[config.mk]
export PLATFORM = ihp-sg13g2
export DESIGN_NAME = flag_sequencer
export DESIGN_NICKNAME = d
export VERILOG_FILES = /design/src/rtl/flag_sequencer_pkg.sv /design/src/rtl/flag_sequencer_btn_sync_edge.sv /design/src/rtl/flag_sequencer.sv
export SDC_FILE = /design/constraint.sdc
export NUM_CORES = 1
export LEC_CHECK = 0
export ABC_AREA = 1
export BUFFER_PORTS_ARGS = -buffer_cell sg13g2_buf_2
export CORE_ASPECT_RATIO = 1.2
export CORE_MARGIN = 22
export CORE_UTILIZATION = 55
export DETAILED_ROUTE_END_ITERATION = 10
export GPL_ROUTABILITY_DRIVEN = 0
export GPL_TIMING_DRIVEN = 0
export PLACE_DENSITY = 0.77
export SKIP_CTS_REPAIR_TIMING = 1
export SLEW_MARGIN = 20
export SYNTH_ARGS = -nofsm -noshare
export SYNTH_HDL_FRONTEND = slang
export SYNTH_SLANG_ARGS = --single-unit
[constraint.sdc]
create_clock -name clk -period 1.6 [get_ports clk]
set_clock_uncertainty 0.1 [all_clocks]
set_input_delay 0.16 -clock clk [delete_from_list [all_inputs] [get_ports clk]]
set_output_delay 0.16 -clock clk [all_outputs]
set_load 0.05 [all_outputs]
[src/rtl/flag_sequencer_pkg.sv]
// Shared encodings and defaults for the flag sequencer and its button conditioning.
// Lives next to the flag colour definitions so every flag-related file sees one set.
package flag_sequencer_pkg;

   localparam int NUM_FLAGS_DEF = 24;
   localparam int V_ACTIVE_DEF  = 480;

   localparam logic [0:0] ST_IDLE = 1'b0;
   localparam logic [0:0] ST_WIPE = 1'b1;

   typedef enum logic [1:0] {
      DIR_NONE = 2'd0,
      DIR_FWD  = 2'd1,
      DIR_BACK = 2'd2
   } dir_t;

   // Two simultaneous edges cancel rather than picking a winner.
   function automatic dir_t decode_req(input logic nxt_pulse, input logic prv_pulse);
      dir_t d;
      d = DIR_NONE;
      if (nxt_pulse && !prv_pulse)
         d = DIR_FWD;
      else if (prv_pulse && !nxt_pulse)
         d = DIR_BACK;
      return d;
   endfunction

endpackage

[src/rtl/flag_sequencer_btn_sync_edge.sv]
// Two-flop synchroniser followed by a rising-edge detector; a held button
// yields a single one-cycle pulse.
module btn_sync_edge (
   input  logic clk,
   input  logic rst,
   input  logic btn,
   output logic pulse
);

   logic sync_p0;
   logic sync_p1;
   logic sync_p2;

   always_ff @(posedge clk) begin
      if (rst) begin
         sync_p0 <= 1'b0;
         sync_p1 <= 1'b0;
         sync_p2 <= 1'b0;
      end else begin
         sync_p0 <= btn;
         sync_p1 <= sync_p0;
         sync_p2 <= sync_p1;
      end
   end

   // Pulse is combinational so the sequencer consumes it two edges after capture.
   assign pulse = sync_p1 & ~sync_p2;

endmodule

[src/rtl/flag_sequencer.sv]
// Selects the displayed pride flag and transitions between flags with a
// top-to-bottom wipe driven by button edges or an auto-advance dwell timer.
import flag_sequencer_pkg::*;

module flag_sequencer #(
   parameter int NUM_FLAGS    = NUM_FLAGS_DEF,
   parameter int SEL_W        = 5,
   parameter int DWELL_FRAMES = 180,
   parameter int WIPE_STEP    = 16,
   parameter int V_ACTIVE     = V_ACTIVE_DEF
) (
   input  logic             clk,
   input  logic             rst,
   input  logic             frame_tick,
   input  logic [9:0]       pix_y,
   input  logic             btn_next,
   input  logic             btn_prev,
   input  logic             auto_en,
   output logic [SEL_W-1:0] flag_sel,
   output logic [SEL_W-1:0] flag_cur,
   output logic             busy
);

   localparam int DW_W = (DWELL_FRAMES > 1) ? $clog2(DWELL_FRAMES) : 1;
   localparam logic [SEL_W-1:0] LAST_FLAG  = SEL_W'(NUM_FLAGS - 1);
   localparam logic [DW_W-1:0]  DWELL_LAST = DW_W'(DWELL_FRAMES - 1);
   localparam logic [10:0]      STEP_11    = 11'(WIPE_STEP);
   localparam logic [10:0]      VACT_11    = 11'(V_ACTIVE);
   localparam logic [9:0]       STEP_10    = 10'(WIPE_STEP);

   logic             pulse_next;
   logic             pulse_prev;
   dir_t             req;
   dir_t             pend_eff;
   dir_t             pending;
   logic [0:0]       state;
   logic [SEL_W-1:0] cur;
   logic [SEL_W-1:0] nxt;
   logic [9:0]       wipe_row;
   logic [DW_W-1:0]  dwell;
   logic             wipe_done;

   function automatic logic [SEL_W-1:0] step_flag(input logic [SEL_W-1:0] idx,
                                                  input dir_t              dir);
      logic [SEL_W-1:0] r;
      r = idx;
      if (dir == DIR_FWD)
         r = (idx == LAST_FLAG) ? '0 : idx + SEL_W'(1);
      else if (dir == DIR_BACK)
         r = (idx == '0) ? LAST_FLAG : idx - SEL_W'(1);
      return r;
   endfunction

   btn_sync_edge u_sync_next (
      .clk   (clk),
      .rst   (rst),
      .btn   (btn_next),
      .pulse (pulse_next)
   );

   btn_sync_edge u_sync_prev (
      .clk   (clk),
      .rst   (rst),
      .btn   (btn_prev),
      .pulse (pulse_prev)
   );

   assign req       = decode_req(pulse_next, pulse_prev);
   // A request arriving on the completion cycle is newer than the stored one.
   assign pend_eff  = (req != DIR_NONE) ? req : pending;
   assign wipe_done = ({1'b0, wipe_row} + STEP_11) >= VACT_11;

   always_ff @(posedge clk) begin
      if (rst) begin
         state    <= ST_IDLE;
         cur      <= '0;
         nxt      <= '0;
         wipe_row <= '0;
         dwell    <= '0;
         pending  <= DIR_NONE;
      end else begin
         case (state)
            ST_IDLE: begin
               if (req != DIR_NONE) begin
                  nxt      <= step_flag(cur, req);
                  wipe_row <= '0;
                  dwell    <= '0;
                  state    <= ST_WIPE;
               end else if (!auto_en) begin
                  dwell <= '0;
               end else if (frame_tick) begin
                  if (dwell == DWELL_LAST) begin
                     nxt      <= step_flag(cur, DIR_FWD);
                     wipe_row <= '0;
                     dwell    <= '0;
                     state    <= ST_WIPE;
                  end else begin
                     dwell <= dwell + DW_W'(1);
                  end
               end
            end
            ST_WIPE: begin
               if (req != DIR_NONE)
                  pending <= req;
               if (frame_tick) begin
                  if (wipe_done) begin
                     cur      <= nxt;
                     wipe_row <= '0;
                     pending  <= DIR_NONE;
                     if (pend_eff != DIR_NONE) begin
                        nxt <= step_flag(nxt, pend_eff);
                     end else begin
                        state <= ST_IDLE;
                        dwell <= '0;
                     end
                  end else begin
                     wipe_row <= wipe_row + STEP_10;
                  end
               end
            end
            default: state <= ST_IDLE;
         endcase
      end
   end

   assign busy     = (state == ST_WIPE);
   assign flag_cur = cur;
   assign flag_sel = (busy && (pix_y < wipe_row)) ? nxt : cur;

endmodule

Yosys cells after proc, flatten, opt, wreduce, memory -nomap -nowiden

Cells that the tools add are included.

Bits in registers: 37
Input port bits: 16
Output and inout port bits: 11

Add/subtract/negate cells: 7
$lt $le $gt $ge: 2
Equal/unequal tests: 16
Muxes and demuxes: 45
Bitwise gates (word level): 5
Reduce and logical (&&, ||, !) cells: 13

Operator list:

| operator              | count |
|---|---|
| $mux 5                | 16 |
| $mux 10               | 6 |
| $mux 8                | 7 |
| $pmux 10 s2           | 1 |
| $pmux 8 s2            | 1 |
| $add 10x5->11 const B | 1 |
| $ge 11x9->1 const B   | 1 |
| $add 10x5->10 const B | 1 |
| $add 5x1->5 const B   | 2 |
| $eq 5x5->1 const B    | 2 |
| $logic_not 5->1       | 2 |
| $lt 10x10->1          | 1 |
| $mux 2                | 5 |
| $pmux 5 s2            | 1 |
| $sub 5x1->5 const B   | 2 |
| $ne 3x3->1 const B    | 3 |
| $add 8x1->8 const B   | 1 |
| $eq 8x8->1 const B    | 1 |
| $reduce_and 4->1      | 2 |
| $mux 1                | 7 |
| $reduce_and 7->1      | 1 |
| $eq 2x1->1 const B    | 2 |
| $eq 2x2->1 const B    | 2 |
| $ne 2x1->1 const B    | 2 |
| other kinds (10)      | 18 |

Logic depth before layout (Yosys ltp)

Gate-level depths: netlist (run 1).

Depth after elaboration: 15
Depth in mapped cells: 14
Mapped depth without buffers: 13

Modules after synthesis

From an unflattened synthesis (run 1), not the netlist that was laid out.

Cell total of the unflattened synthesis: 313
Area total of the unflattened synthesis: 3975.2 um^2

Modules (own cells, without submodules):

| module         | times used | cells an instance | area an instance (um^2) | sequential area each (um^2) |
|---|---|---|---|---|
| flag_sequencer | 1          | 291               | 3528.9                  | 1273.7 |
| btn_sync_edge  | 2          | 11                | 223.2                   | 147.0 |

Worst setup path after synthesis (run 1)

OpenSTA, ideal clock, no wires.

Path kind: register -> output
Start: register state, in the netlist busy
End: output port flag_sel[0]
Arrival time: 1.294 ns
Required time: 1.340 ns
Path slack: 0.046 ns
Stages on the path, launching flop included: 5
Path through: dfrbpq_1 inv_1 nor3_1 nand2_1 o21ai_1

Word-level cells in the longest chain between the ends: 2

Ends and longest elaborated chain:

| what                     | line                  | RTL |
|---|---|---|
| start: declaration       | flag_sequencer.sv:36  | `logic [0:0] state;` |
| start signal: assignment | flag_sequencer.sv:75  | `state <= ST_IDLE;` |
| start signal: assignment | flag_sequencer.sv:88  | `state <= ST_WIPE;` |
| start signal: assignment | flag_sequencer.sv:96  | `state <= ST_WIPE;` |
| $logic_and 1x1->1        | flag_sequencer.sv:128 | `assign flag_sel = (busy && (pix_y < wipe_row)) ? nxt : cur;` |
| $mux 5                   | flag_sequencer.sv:128 |  |
| end: declaration         | flag_sequencer.sv:19  | `output logic [SEL_W-1:0] flag_sel,` |

Every way passes these cells.

Worst setup path in the final report (run 1)

Start: register state, in the netlist busy
End: output port flag_sel[1]

Same word-level chain as after synthesis.

==> results.json, run 1 <==
{
  "slew_headroom_pct": 90.85,
  "yosys_register_bits": 32,
  "path_clk_slew_ps": 40,
  "swShare_pct": 19.32,
  "drtIter0Drc": 103,
  "grtUsagemetal3_pct": 8.568,
  "totalWireLength_um": 6592,
  "clk_latency_ps": 220,
  "metal4_usage_pct": 0.1794,
  "power_leakage_uw": 0.1485,
  "layout_worst_path_cycle_share_pct": 92.68,
  "drv_fanout": 0,
  "drv_cap": 0,
  "dpl.hpwl_um": 5232,
  "synthDistinctLibCells": 26,
  "hp-class": "in2reg",
  "num_rows": 23,
  "n_antenna_cell": 0,
  "crit_arrival_ps": 1220,
  "period_needed_ps": 1483,
  "cp-end-kind": "primary output",
  "die_w_um": 120.0,
  "hold_violations": 0,
  "syn_inst": 302,
  "die_h_um": 135.2,
  "h-tree-depth": 3,
  "pwr_density_cell_nw_per_um2": 389.0,
  "vias": 1982,
  "whs_ps": 127.6,
  "track_usage_pct": 5.923,
  "io_pins": 27,
  "grt_overflow": 0,
  "cts_tree": "built",
  "drcViolationCount": 0,
  "layout_commonest_cell": "nand2_1",
  "finalMaxSlewViolations": 0,
  "antenna_found_initial": 0,
  "drive_above_1_share_pct": 14.67,
  "layoutNonFillerInstCount": 375,
  "nWellTaps": 0,
  "root_buffer": "buf_4",
  "tightest_slew_ps": 229.4,
  "initial_core_util_pct": 57.76,
  "worstSetupPathType": "reg2out",
  "numCtsBuffers": 9,
  "start_kind": "flip-flop",
  "numClockSinks": 32,
  "grt_first_pass_wirelength_um": 10640,
  "syn_area_per_cell_um2": 12.61,
  "grt.busiest_layer": "Metal2",
  "required_ps": 1340,
  "p_int_uw": 1410,
  "place.port_buffers": 21,
  "timing.fmax_mhz": 674.3,
  "ys_seq_area_share_pct": 41.16,
  "pwr-share-seq_pct": 65.3,
  "setup_viol": 0,
  "pwr-share-clk_pct": 22.2,
  "die_area_um2": 16210,
  "path_max_fanout": 8,
  "synth.cell_area_um2": 3808,
  "vdd_drop_max_mv": 11.49,
  "first_global_vias": 1901,
  "drt_first_pass_iters": 4,
  "yosys_warnings": 1,
  "rsz0062_at_grt": "false",
  "final_nets": 393,
  "routed_via_density": 5.285,
  "layout_common_cells": "73 x nand2_1, 34 x inv_1, 34 x nor2_1, 32 x dfrbpq_1, 32 x tiehi",
  "p_comb_share_pct": 12.4,
  "switchingPower_uw": 337.7,
  "drtAntennaViolNets": 0,
  "finalPower_uw": 1748,
  "outcome": "finished, final reports clean",
  "wire_per_inst_um": 17.58,
  "grt_max_degree": 9,
  "metal2_usage_pct": 15.94,
  "core_area_um2": 6594,
  "dp.cells": 363,
  "synthToLayoutAreaGrowth_pct": 17.96,
  "clk_path_buf_depth": 2
}
## logic make-up (layout without fill, tap and decap cells)
logic type | count (synthesis) | after routing | share of synthesized area, %
xor+xnor | 8 | 8 | 3.049
simple gates | 159 | 159 | 34.16
buf+inv | 45 | 87 | 7.480
flops | 32 | 32 | 41.16
compound gates | 57 | 57 | 13.96
other cells | 1 | 32 | 0.1906
## cells in the mapped netlist
master     n  area [um2]
xor2_1     2       29.03
nand3_1   16       145.2
nand3b_1   2       25.40
a221oi_1   1       14.52
xnor2_1    6       87.09
nor3_1     7       63.50
tiehi      1       7.258
nor2b_1    6       54.43
nor2_1    34       246.8
inv_1     34       185.1
inv_2      4       29.03
nand2b_2   2       29.03
nor3_2     2       32.66
o21ai_1   24       217.7
nand2b_1   3       27.22
a22oi_1    3       32.55
inv_4      1       10.89
nor2_2     3       32.66
a21oi_1   28       254.0
a21o_1     1       12.70
nand2_2    8       87.09
buf_1      5       36.29
nand2_1   73       529.8
and2_1     3       27.22
buf_8      1       23.59
dfrbpq_1  32        1568
## final timing paths
path                               endpoint  cells after the start  slack [ps]                            from
min reg2reg  u_sync_prev.sync_p1$_SDFF_PP0_                      1         170  u_sync_prev.sync_p0$_SDFF_PP0_
max reg2reg           dwell[6]$_SDFFE_PP0P_                     13         150  u_sync_prev.sync_p1$_SDFF_PP0_
min                         busy$_SDFF_PP0_                      5         130                         auto_en
max                             flag_sel[1]                      7         120                 busy$_SDFF_PP0_
## critical path, cell delays in order, from the launching register on
cell,delay (ps)
dfrbpq_1,200
inv_1,80
buf_4,110
nor3_1,110
nand2_1,100
buf_2,140
o21ai_1,110
buf_4,150
## sequential cells by signal, indices dropped and copies added, names as in the netlist
| register | count |
|---|---|
| u_sync_prev.sync_p1 | 1 |
| u_sync_prev.sync_p0 | 1 |
| dwell | 8 |
| busy | 1 |
| u_sync_next.sync_p0 | 1 |
| u_sync_next.sync_p2 | 1 |
| u_sync_prev.sync_p2 | 1 |
| nxt | 5 |
| wipe_row | 5 |
| u_sync_next.sync_p1 | 1 |
| flag_cur | 5 |
| pending | 2 |
## power groups by stage
stage               sequential (uW)  combinational, uW  clock [uW]
finish                         1140                218         389
CTS                            1140                209         406
detailed placement             1150                208           0
global placement               1150                197           0
floorplan                      1150                153           0
global route                   1140                244         430
## per-stage QoR
step / setup TNS (ps) / area [um2] / utilization [%] / setup slack (ps)
after floorplan: 0 / 4033 / - / 46.19
after global placement: 0 / 4224 / 64.06 / 272.0
after detailed placement: 0 / 4289 / 65.05 / 52.20
after CTS: -104.7 / 4420 / 67.03 / -35.19
after global routing: 0 / 4492 / 68.13 / 1.082
final: 0 / 4492 / 68.13 / 117.1
## cell type report
class	count	area, um2
sequential	32	1568
inverter	39	225.0
tie	32	232.2
buffer	6	59.88
timing repair buffer	33	328.4
fill	348	2101
clock buffer	9	130.6
multi-input combinational	224	1949
## metal layers
layer | wire (um) | vias up | share of wire [%]
Metal4 | 257 | 2 | 3.9
Metal1 | - | 1102 | -
Metal5 | 1 | - | 0.015
Metal2 | 3629 | 827 | 55
Metal3 | 2703 | 51 | 41
Power figures use the tool's default switching activity.
==> run 2: changes to the inputs <==
--- a/config.mk
+++ b/config.mk
@@ -8,7 +8,7 @@
 export ABC_AREA = 1
 export BUFFER_PORTS_ARGS = -buffer_cell sg13g2_buf_2
 export CORE_ASPECT_RATIO = 1.2
-export CORE_MARGIN = 22
+export CORE_MARGIN = 20
 export CORE_UTILIZATION = 55
 export DETAILED_ROUTE_END_ITERATION = 10
 export GPL_ROUTABILITY_DRIVEN = 0
==> results.json, run 2 (same netlist as run 1, synthesis figures left out) <==
{
  "initial_core_util_pct": 58.13,
  "dpl.hpwl_um": 5100,
  "crit_path_start": "busy$_SDFF_PP0_",
  "worstSetupPathType": "reg2out",
  "r2r_end": "dwell[3]$_SDFFE_PP0P_",
  "cp-end-kind": "primary output",
  "track_usage_pct": 5.944,
  "layout_worst_path_cycle_share_pct": 90.44,
  "layout_common_cells": "72 x nand2_1, 34 x inv_1, 34 x nor2_1, 32 x dfrbpq_1, 32 x tiehi",
  "vias": 1960,
  "dr_wl_metal3_um": 2443,
  "cts_tree": "built",
  "drv_cap": 0,
  "grt_max_degree": 9,
  "hp-class": "in2reg",
  "clk_path_buf_depth": 2,
  "h-tree-depth": 3,
  "timing.fmax_mhz": 691.0,
  "drtIter0Drc": 87,
  "slew_headroom_pct": 90.34,
  "num_rows": 23,
  "drv_fanout": 0,
  "wl_metal4_um": 183,
  "synthToLayoutAreaGrowth_pct": 17.82,
  "r2r_slack_ps": 170,
  "grt_overflow": 0,
  "path_clk_slew_ps": 40,
  "start_kind": "flip-flop",
  "critPathCapture": "flag_sel[4]",
  "r2r_start": "u_sync_next.sync_p2$_SDFF_PP0_",
  "r2r_cells": 13,
  "vdd_drop_max_mv": 6.354,
  "nWellTaps": 0,
  "place.port_buffers": 21,
  "rsz0062_at_grt": "false",
  "clk_latency_ps": 220,
  "layout_commonest_cell": "nand2_1",
  "hold_violations": 0,
  "routed_via_density": 5.241,
  "outcome": "finished, final reports clean",
  "path_max_fanout": 8,
  "first_global_vias": 1829,
  "finalMaxSlewViolations": 0,
  "crit_arrival_ps": 1190,
  "grt_first_pass_wirelength_um": 10330,
  "top_register": "dwell",
  "pwr_density_cell_nw_per_um2": 386.5,
  "drt-metal2-wl_um": 3691,
  "numCtsBuffers": 9,
  "drcViolationCount": 0,
  "drtAntennaViolNets": 0,
  "required_ps": 1340,
  "largest_reg_flops": 8,
  "power_leakage_uw": 0.1415,
  "fin_util_pct": 68.49,
  "n_antenna_cell": 0,
  "core_area_um2": 6552,
  "wire_per_inst_um": 16.90,
  "drive_above_1_share_pct": 15.24,
  "setup_viol": 0,
  "die_h_um": 131.2,
  "period_needed_ps": 1447,
  "io_pins": 27,
  "antenna_found_initial": 0,
  "setup_tns_ps": 0,
  "drt_first_pass_iters": 4,
  "die_w_um": 116.0,
  "tightest_slew_ps": 242.2,
  "final_nets": 392,
  "die_area_um2": 15210,
  "totalWireLength_um": 6319,
  "numClockSinks": 32,
  "root_buffer": "buf_4"
}
==> run 2: how the worst min path moves through the flow <==
stage                                   start                             end  slack [ps]  cells after the start
6_report                                  rst             nxt[0]$_SDFFE_PP0P_          20                      2
5_1_grt                                   rst             nxt[0]$_SDFFE_PP0P_           3                      2
4_1_cts                              btn_prev  u_sync_prev.sync_p0$_SDFF_PP0_         -20                      2
3_5_place_dp   u_sync_next.sync_p0$_SDFF_PP0_  u_sync_next.sync_p1$_SDFF_PP0_         150                      1
3_3_place_gp   u_sync_prev.sync_p0$_SDFF_PP0_  u_sync_prev.sync_p1$_SDFF_PP0_         150                      1
2_1_floorplan  u_sync_next.sync_p0$_SDFF_PP0_  u_sync_next.sync_p1$_SDFF_PP0_         150                      1
==> run 2: cell type report <==
cell class / count / area, um2
Buffer: 6 / 59.88
Clock buffer: 9 / 130.6
Fill cell: 368 / 2065
Inverter: 39 / 225.0
Multi-Input combinational cell: 224 / 1960
Sequential cell: 32 / 1568
Tie cell: 32 / 232.2
Timing Repair Buffer: 32 / 312.1
==> run 2: report_power, final <==
part           internal (uW)  switching, uW  total, uW
registers               1120           17.1       1140
clock network            205            172        377
logic                   79.1            137        216
==> run 2: per-stage QoR <==
step                      hold WS, ps  cells  worst slack (ps)  instance area, um2  power, uW
after global routing            2.967    374             37.42                4487       1811
after CTS                      -15.48    372            -65.66                4420       1740
final                           18.13    374             152.9                4487       1734
after global placement          147.4    354             254.2                4224       1349
after floorplan                 146.4    333             46.19                4033       1305
after detailed placement        151.1    363             52.12                4289       1361
==> run 2: layer usage <==
metal	global-route usage [%]	part of all wire, %	vias up
Metal3	8.767	39	35
Metal5	0	0	-
Metal1	-	-	1102
Metal2	15.96	58	823
Metal4	0	2.9	0
==> run 2: worst max-delay path, stage by stage (launching register included) <==
cell      delay, ps
dfrbpq_1        210
inv_1            60
buf_2           140
nor3_2          120
nand2_2          90
buf_4           110
o21ai_1          90
buf_2           160
==> run 3: changes to the inputs <==
--- a/config.mk
+++ b/config.mk
@@ -6,7 +6,7 @@
 export NUM_CORES = 1
 export LEC_CHECK = 0
 export ABC_AREA = 1
-export BUFFER_PORTS_ARGS = -buffer_cell sg13g2_buf_2
+export BUFFER_PORTS_ARGS = -buffer_cell sg13g2_buf_4
 export CORE_ASPECT_RATIO = 1.2
 export CORE_MARGIN = 20
 export CORE_UTILIZATION = 55
==> constraint.sdc (replaced) <==
create_clock -name clk -period 1.6 [get_ports clk]
set_clock_uncertainty 0.1 [all_clocks]
set_input_delay 0.16 -clock clk [delete_from_list [all_inputs] [get_ports clk]]
set_output_delay 0.16 -clock clk [all_outputs]
set_load 0.1 [all_outputs]
==> results.json, run 3 (same netlist as run 1, synthesis figures left out) <==
{
  "hold_violations": 0,
  "vdd_drop_max_mv": 5.290,
  "drcViolationCount": 0,
  "cp_common_cell": "o21ai_1",
  "p_comb_share_pct": 12.5,
  "path_max_fanout": 8,
  "p_int_uw": 1466,
  "drtIter0Drc": 77,
  "initial_core_util_pct": 58.13,
  "top_register": "dwell",
  "switchingPower_uw": 354.8,
  "timing.fmax_mhz": 672.9,
  "layout_commonest_cell": "nand2_1",
  "drt-metal2-wl_um": 3967,
  "r2r_slack_ps": 140,
  "num_rows": 23,
  "worstPathCellList": "o21ai_1, o21ai_1, nand2_1, nand2_1, nand2_2, buf_4, o21ai_1, buf_4",
  "wire_per_inst_um": 17.46,
  "drv_fanout": 0,
  "swShare_pct": 19.48,
  "pwr-share-clk_pct": 24.8,
  "root_buffer": "buf_4",
  "io_pins": 27,
  "numClockSinks": 32,
  "final_nets": 393,
  "drv_cap": 0,
  "core_area_um2": 6552,
  "min_to": "busy$_SDFF_PP0_",
  "clk_latency_ps": 220,
  "grt_first_pass_wirelength_um": 10950,
  "grt_overflow": 0,
  "die_h_um": 131.2,
  "drive_above_1_share_pct": 14.92,
  "required_ps": 1340,
  "fill_cells": 348,
  "die_area_um2": 15210,
  "nWellTaps": 0,
  "clk_path_buf_depth": 2,
  "setup_viol": 0,
  "layout_worst_path_cycle_share_pct": 92.88,
  "first_global_vias": 1848,
  "numCtsBuffers": 9,
  "r2r_end": "dwell[3]$_SDFFE_PP0P_",
  "largest_reg_flops": 8,
  "cts_tree": "built",
  "pwr_density_cell_nw_per_um2": 389.4,
  "rsz0062_at_grt": "false",
  "cp_slowest_cell": "dfrbpq_1",
  "layout_common_cells": "72 x nand2_1, 34 x nor2_1, 33 x inv_1, 32 x tiehi",
  "worstSetupPathType": "reg2out",
  "setup_tns_ps": 0,
  "h-tree-depth": 3,
  "wl_metal4_um": 200,
  "power_leakage_uw": 0.1346,
  "start_kind": "flip-flop",
  "hp-class": "in2reg",
  "n_antenna_cell": 0,
  "vias": 1993,
  "path_clk_slew_ps": 40,
  "drtAntennaViolNets": 0,
  "grt_max_degree": 9,
  "r2r_start": "u_sync_prev.sync_p1$_SDFF_PP0_",
  "finalMaxSlewViolations": 0,
  "place.port_buffers": 21,
  "crit_path_max_incr_delay_ps": 220,
  "fin_ws_ps": 114.0,
  "r2r_cells": 13,
  "antenna_found_initial": 0,
  "synthToLayoutAreaGrowth_pct": 22.77,
  "cp-end-kind": "primary output",
  "drt_first_pass_iters": 4,
  "outcome": "finished, final reports clean",
  "min-delay-start": "auto_en",
  "pwr-share-seq_pct": 62.7,
  "tightest_slew_ps": 233.8,
  "slew_headroom_pct": 90.67,
  "die_w_um": 116.0,
  "track_usage_pct": 6.358,
  "routed_via_density": 5.217,
  "dpl.hpwl_um": 5218,
  "dr_wl_metal3_um": 2502,
  "totalWireLength_um": 6670,
  "post-place-ws_ps": 60.69,
  "crit_arrival_ps": 1230,
  "period_needed_ps": 1486,
  "min_path_cells": 5
}
==> run 3: changes by cell type in the layout (fill, tap and decap cells not counted), sizes merged <==
cell,change
buf,+7
dlygate4sd3,+1
==> run 3: final cells by class <==
type | count | area, um2 | area share [%]
multi-input combinational | 224 | 1960 | 41.91
sequential | 32 | 1569 | 33.57
timing repair buffer | 33 | 442.7 | 9.468
tie | 32 | 232.2 | 4.967
inverter | 39 | 230.4 | 4.928
clock buffer | 16 | 181.4 | 3.880
buffer | 6 | 59.88 | 1.281
==> run 3: worst max-delay path by stage <==
stage,from,endpoint,slack (ps),cells past startpoint
finish,wipe_row[5]$_SDFFE_PP0P_,flag_sel[3],110,8
floorplan,busy$_SDFF_PP0_,flag_sel[0],-80,4
global placement,dwell[0]$_SDFFE_PP0P_,nxt[4]$_SDFFE_PP0P_,290,11
global route,wipe_row[5]$_SDFFE_PP0P_,flag_sel[3],7,8
CTS,wipe_row[5]$_SDFFE_PP0P_,flag_sel[3],20,8
detailed placement,u_sync_next.sync_p2$_SDFF_PP0_,dwell[5]$_SDFFE_PP0P_,60,13
==> run 3: critical path, delay by kind of cell (launching register included) <==
kind            cells  cell delay, ps
compound gates      3             290
simple gates        3             190
flops               1             220
buf+inv             2             300
==> run 3: layer usage <==
metal	vias to the layer above	part of all wire, %	GRT usage, %
Metal1	1112	-	-
Metal3	32	38	8.351
Metal2	849	59	18.46
Metal4	0	3.0	0
Metal5	-	0	0
==> run 3: through the flow <==
| step | utilization [%] | instance area, um2 | instances | power (uW) | hold slack [ps] |
|---|---|---|---|---|---|
| 2_1_floorplan | - | 4052 | 333 | 1311 | 146.4 |
| 3_3_place_gp | 66.49 | 4356 | 354 | 1362 | 147.2 |
| 3_5_place_dp | 67.49 | 4422 | 363 | 1372 | 153.0 |
| 4_1_cts | 70.26 | 4603 | 379 | 1823 | -21.37 |
| 5_1_grt | 71.37 | 4676 | 382 | 1893 | 120.0 |
| 6_report | 71.37 | 4676 | 382 | 1821 | 120.6 |
==> run 3: power by group through the flow <==
| stage | clock [uW] | combinational [uW] | sequential, uW |
|---|---|---|---|
| 2_1_floorplan | 0 | 155 | 1160 |
| 3_3_place_gp | 0 | 209 | 1150 |
| 3_5_place_dp | 0 | 218 | 1150 |
| 4_1_cts | 462 | 219 | 1140 |
| 5_1_grt | 495 | 254 | 1140 |
| 6_report | 451 | 228 | 1140 |
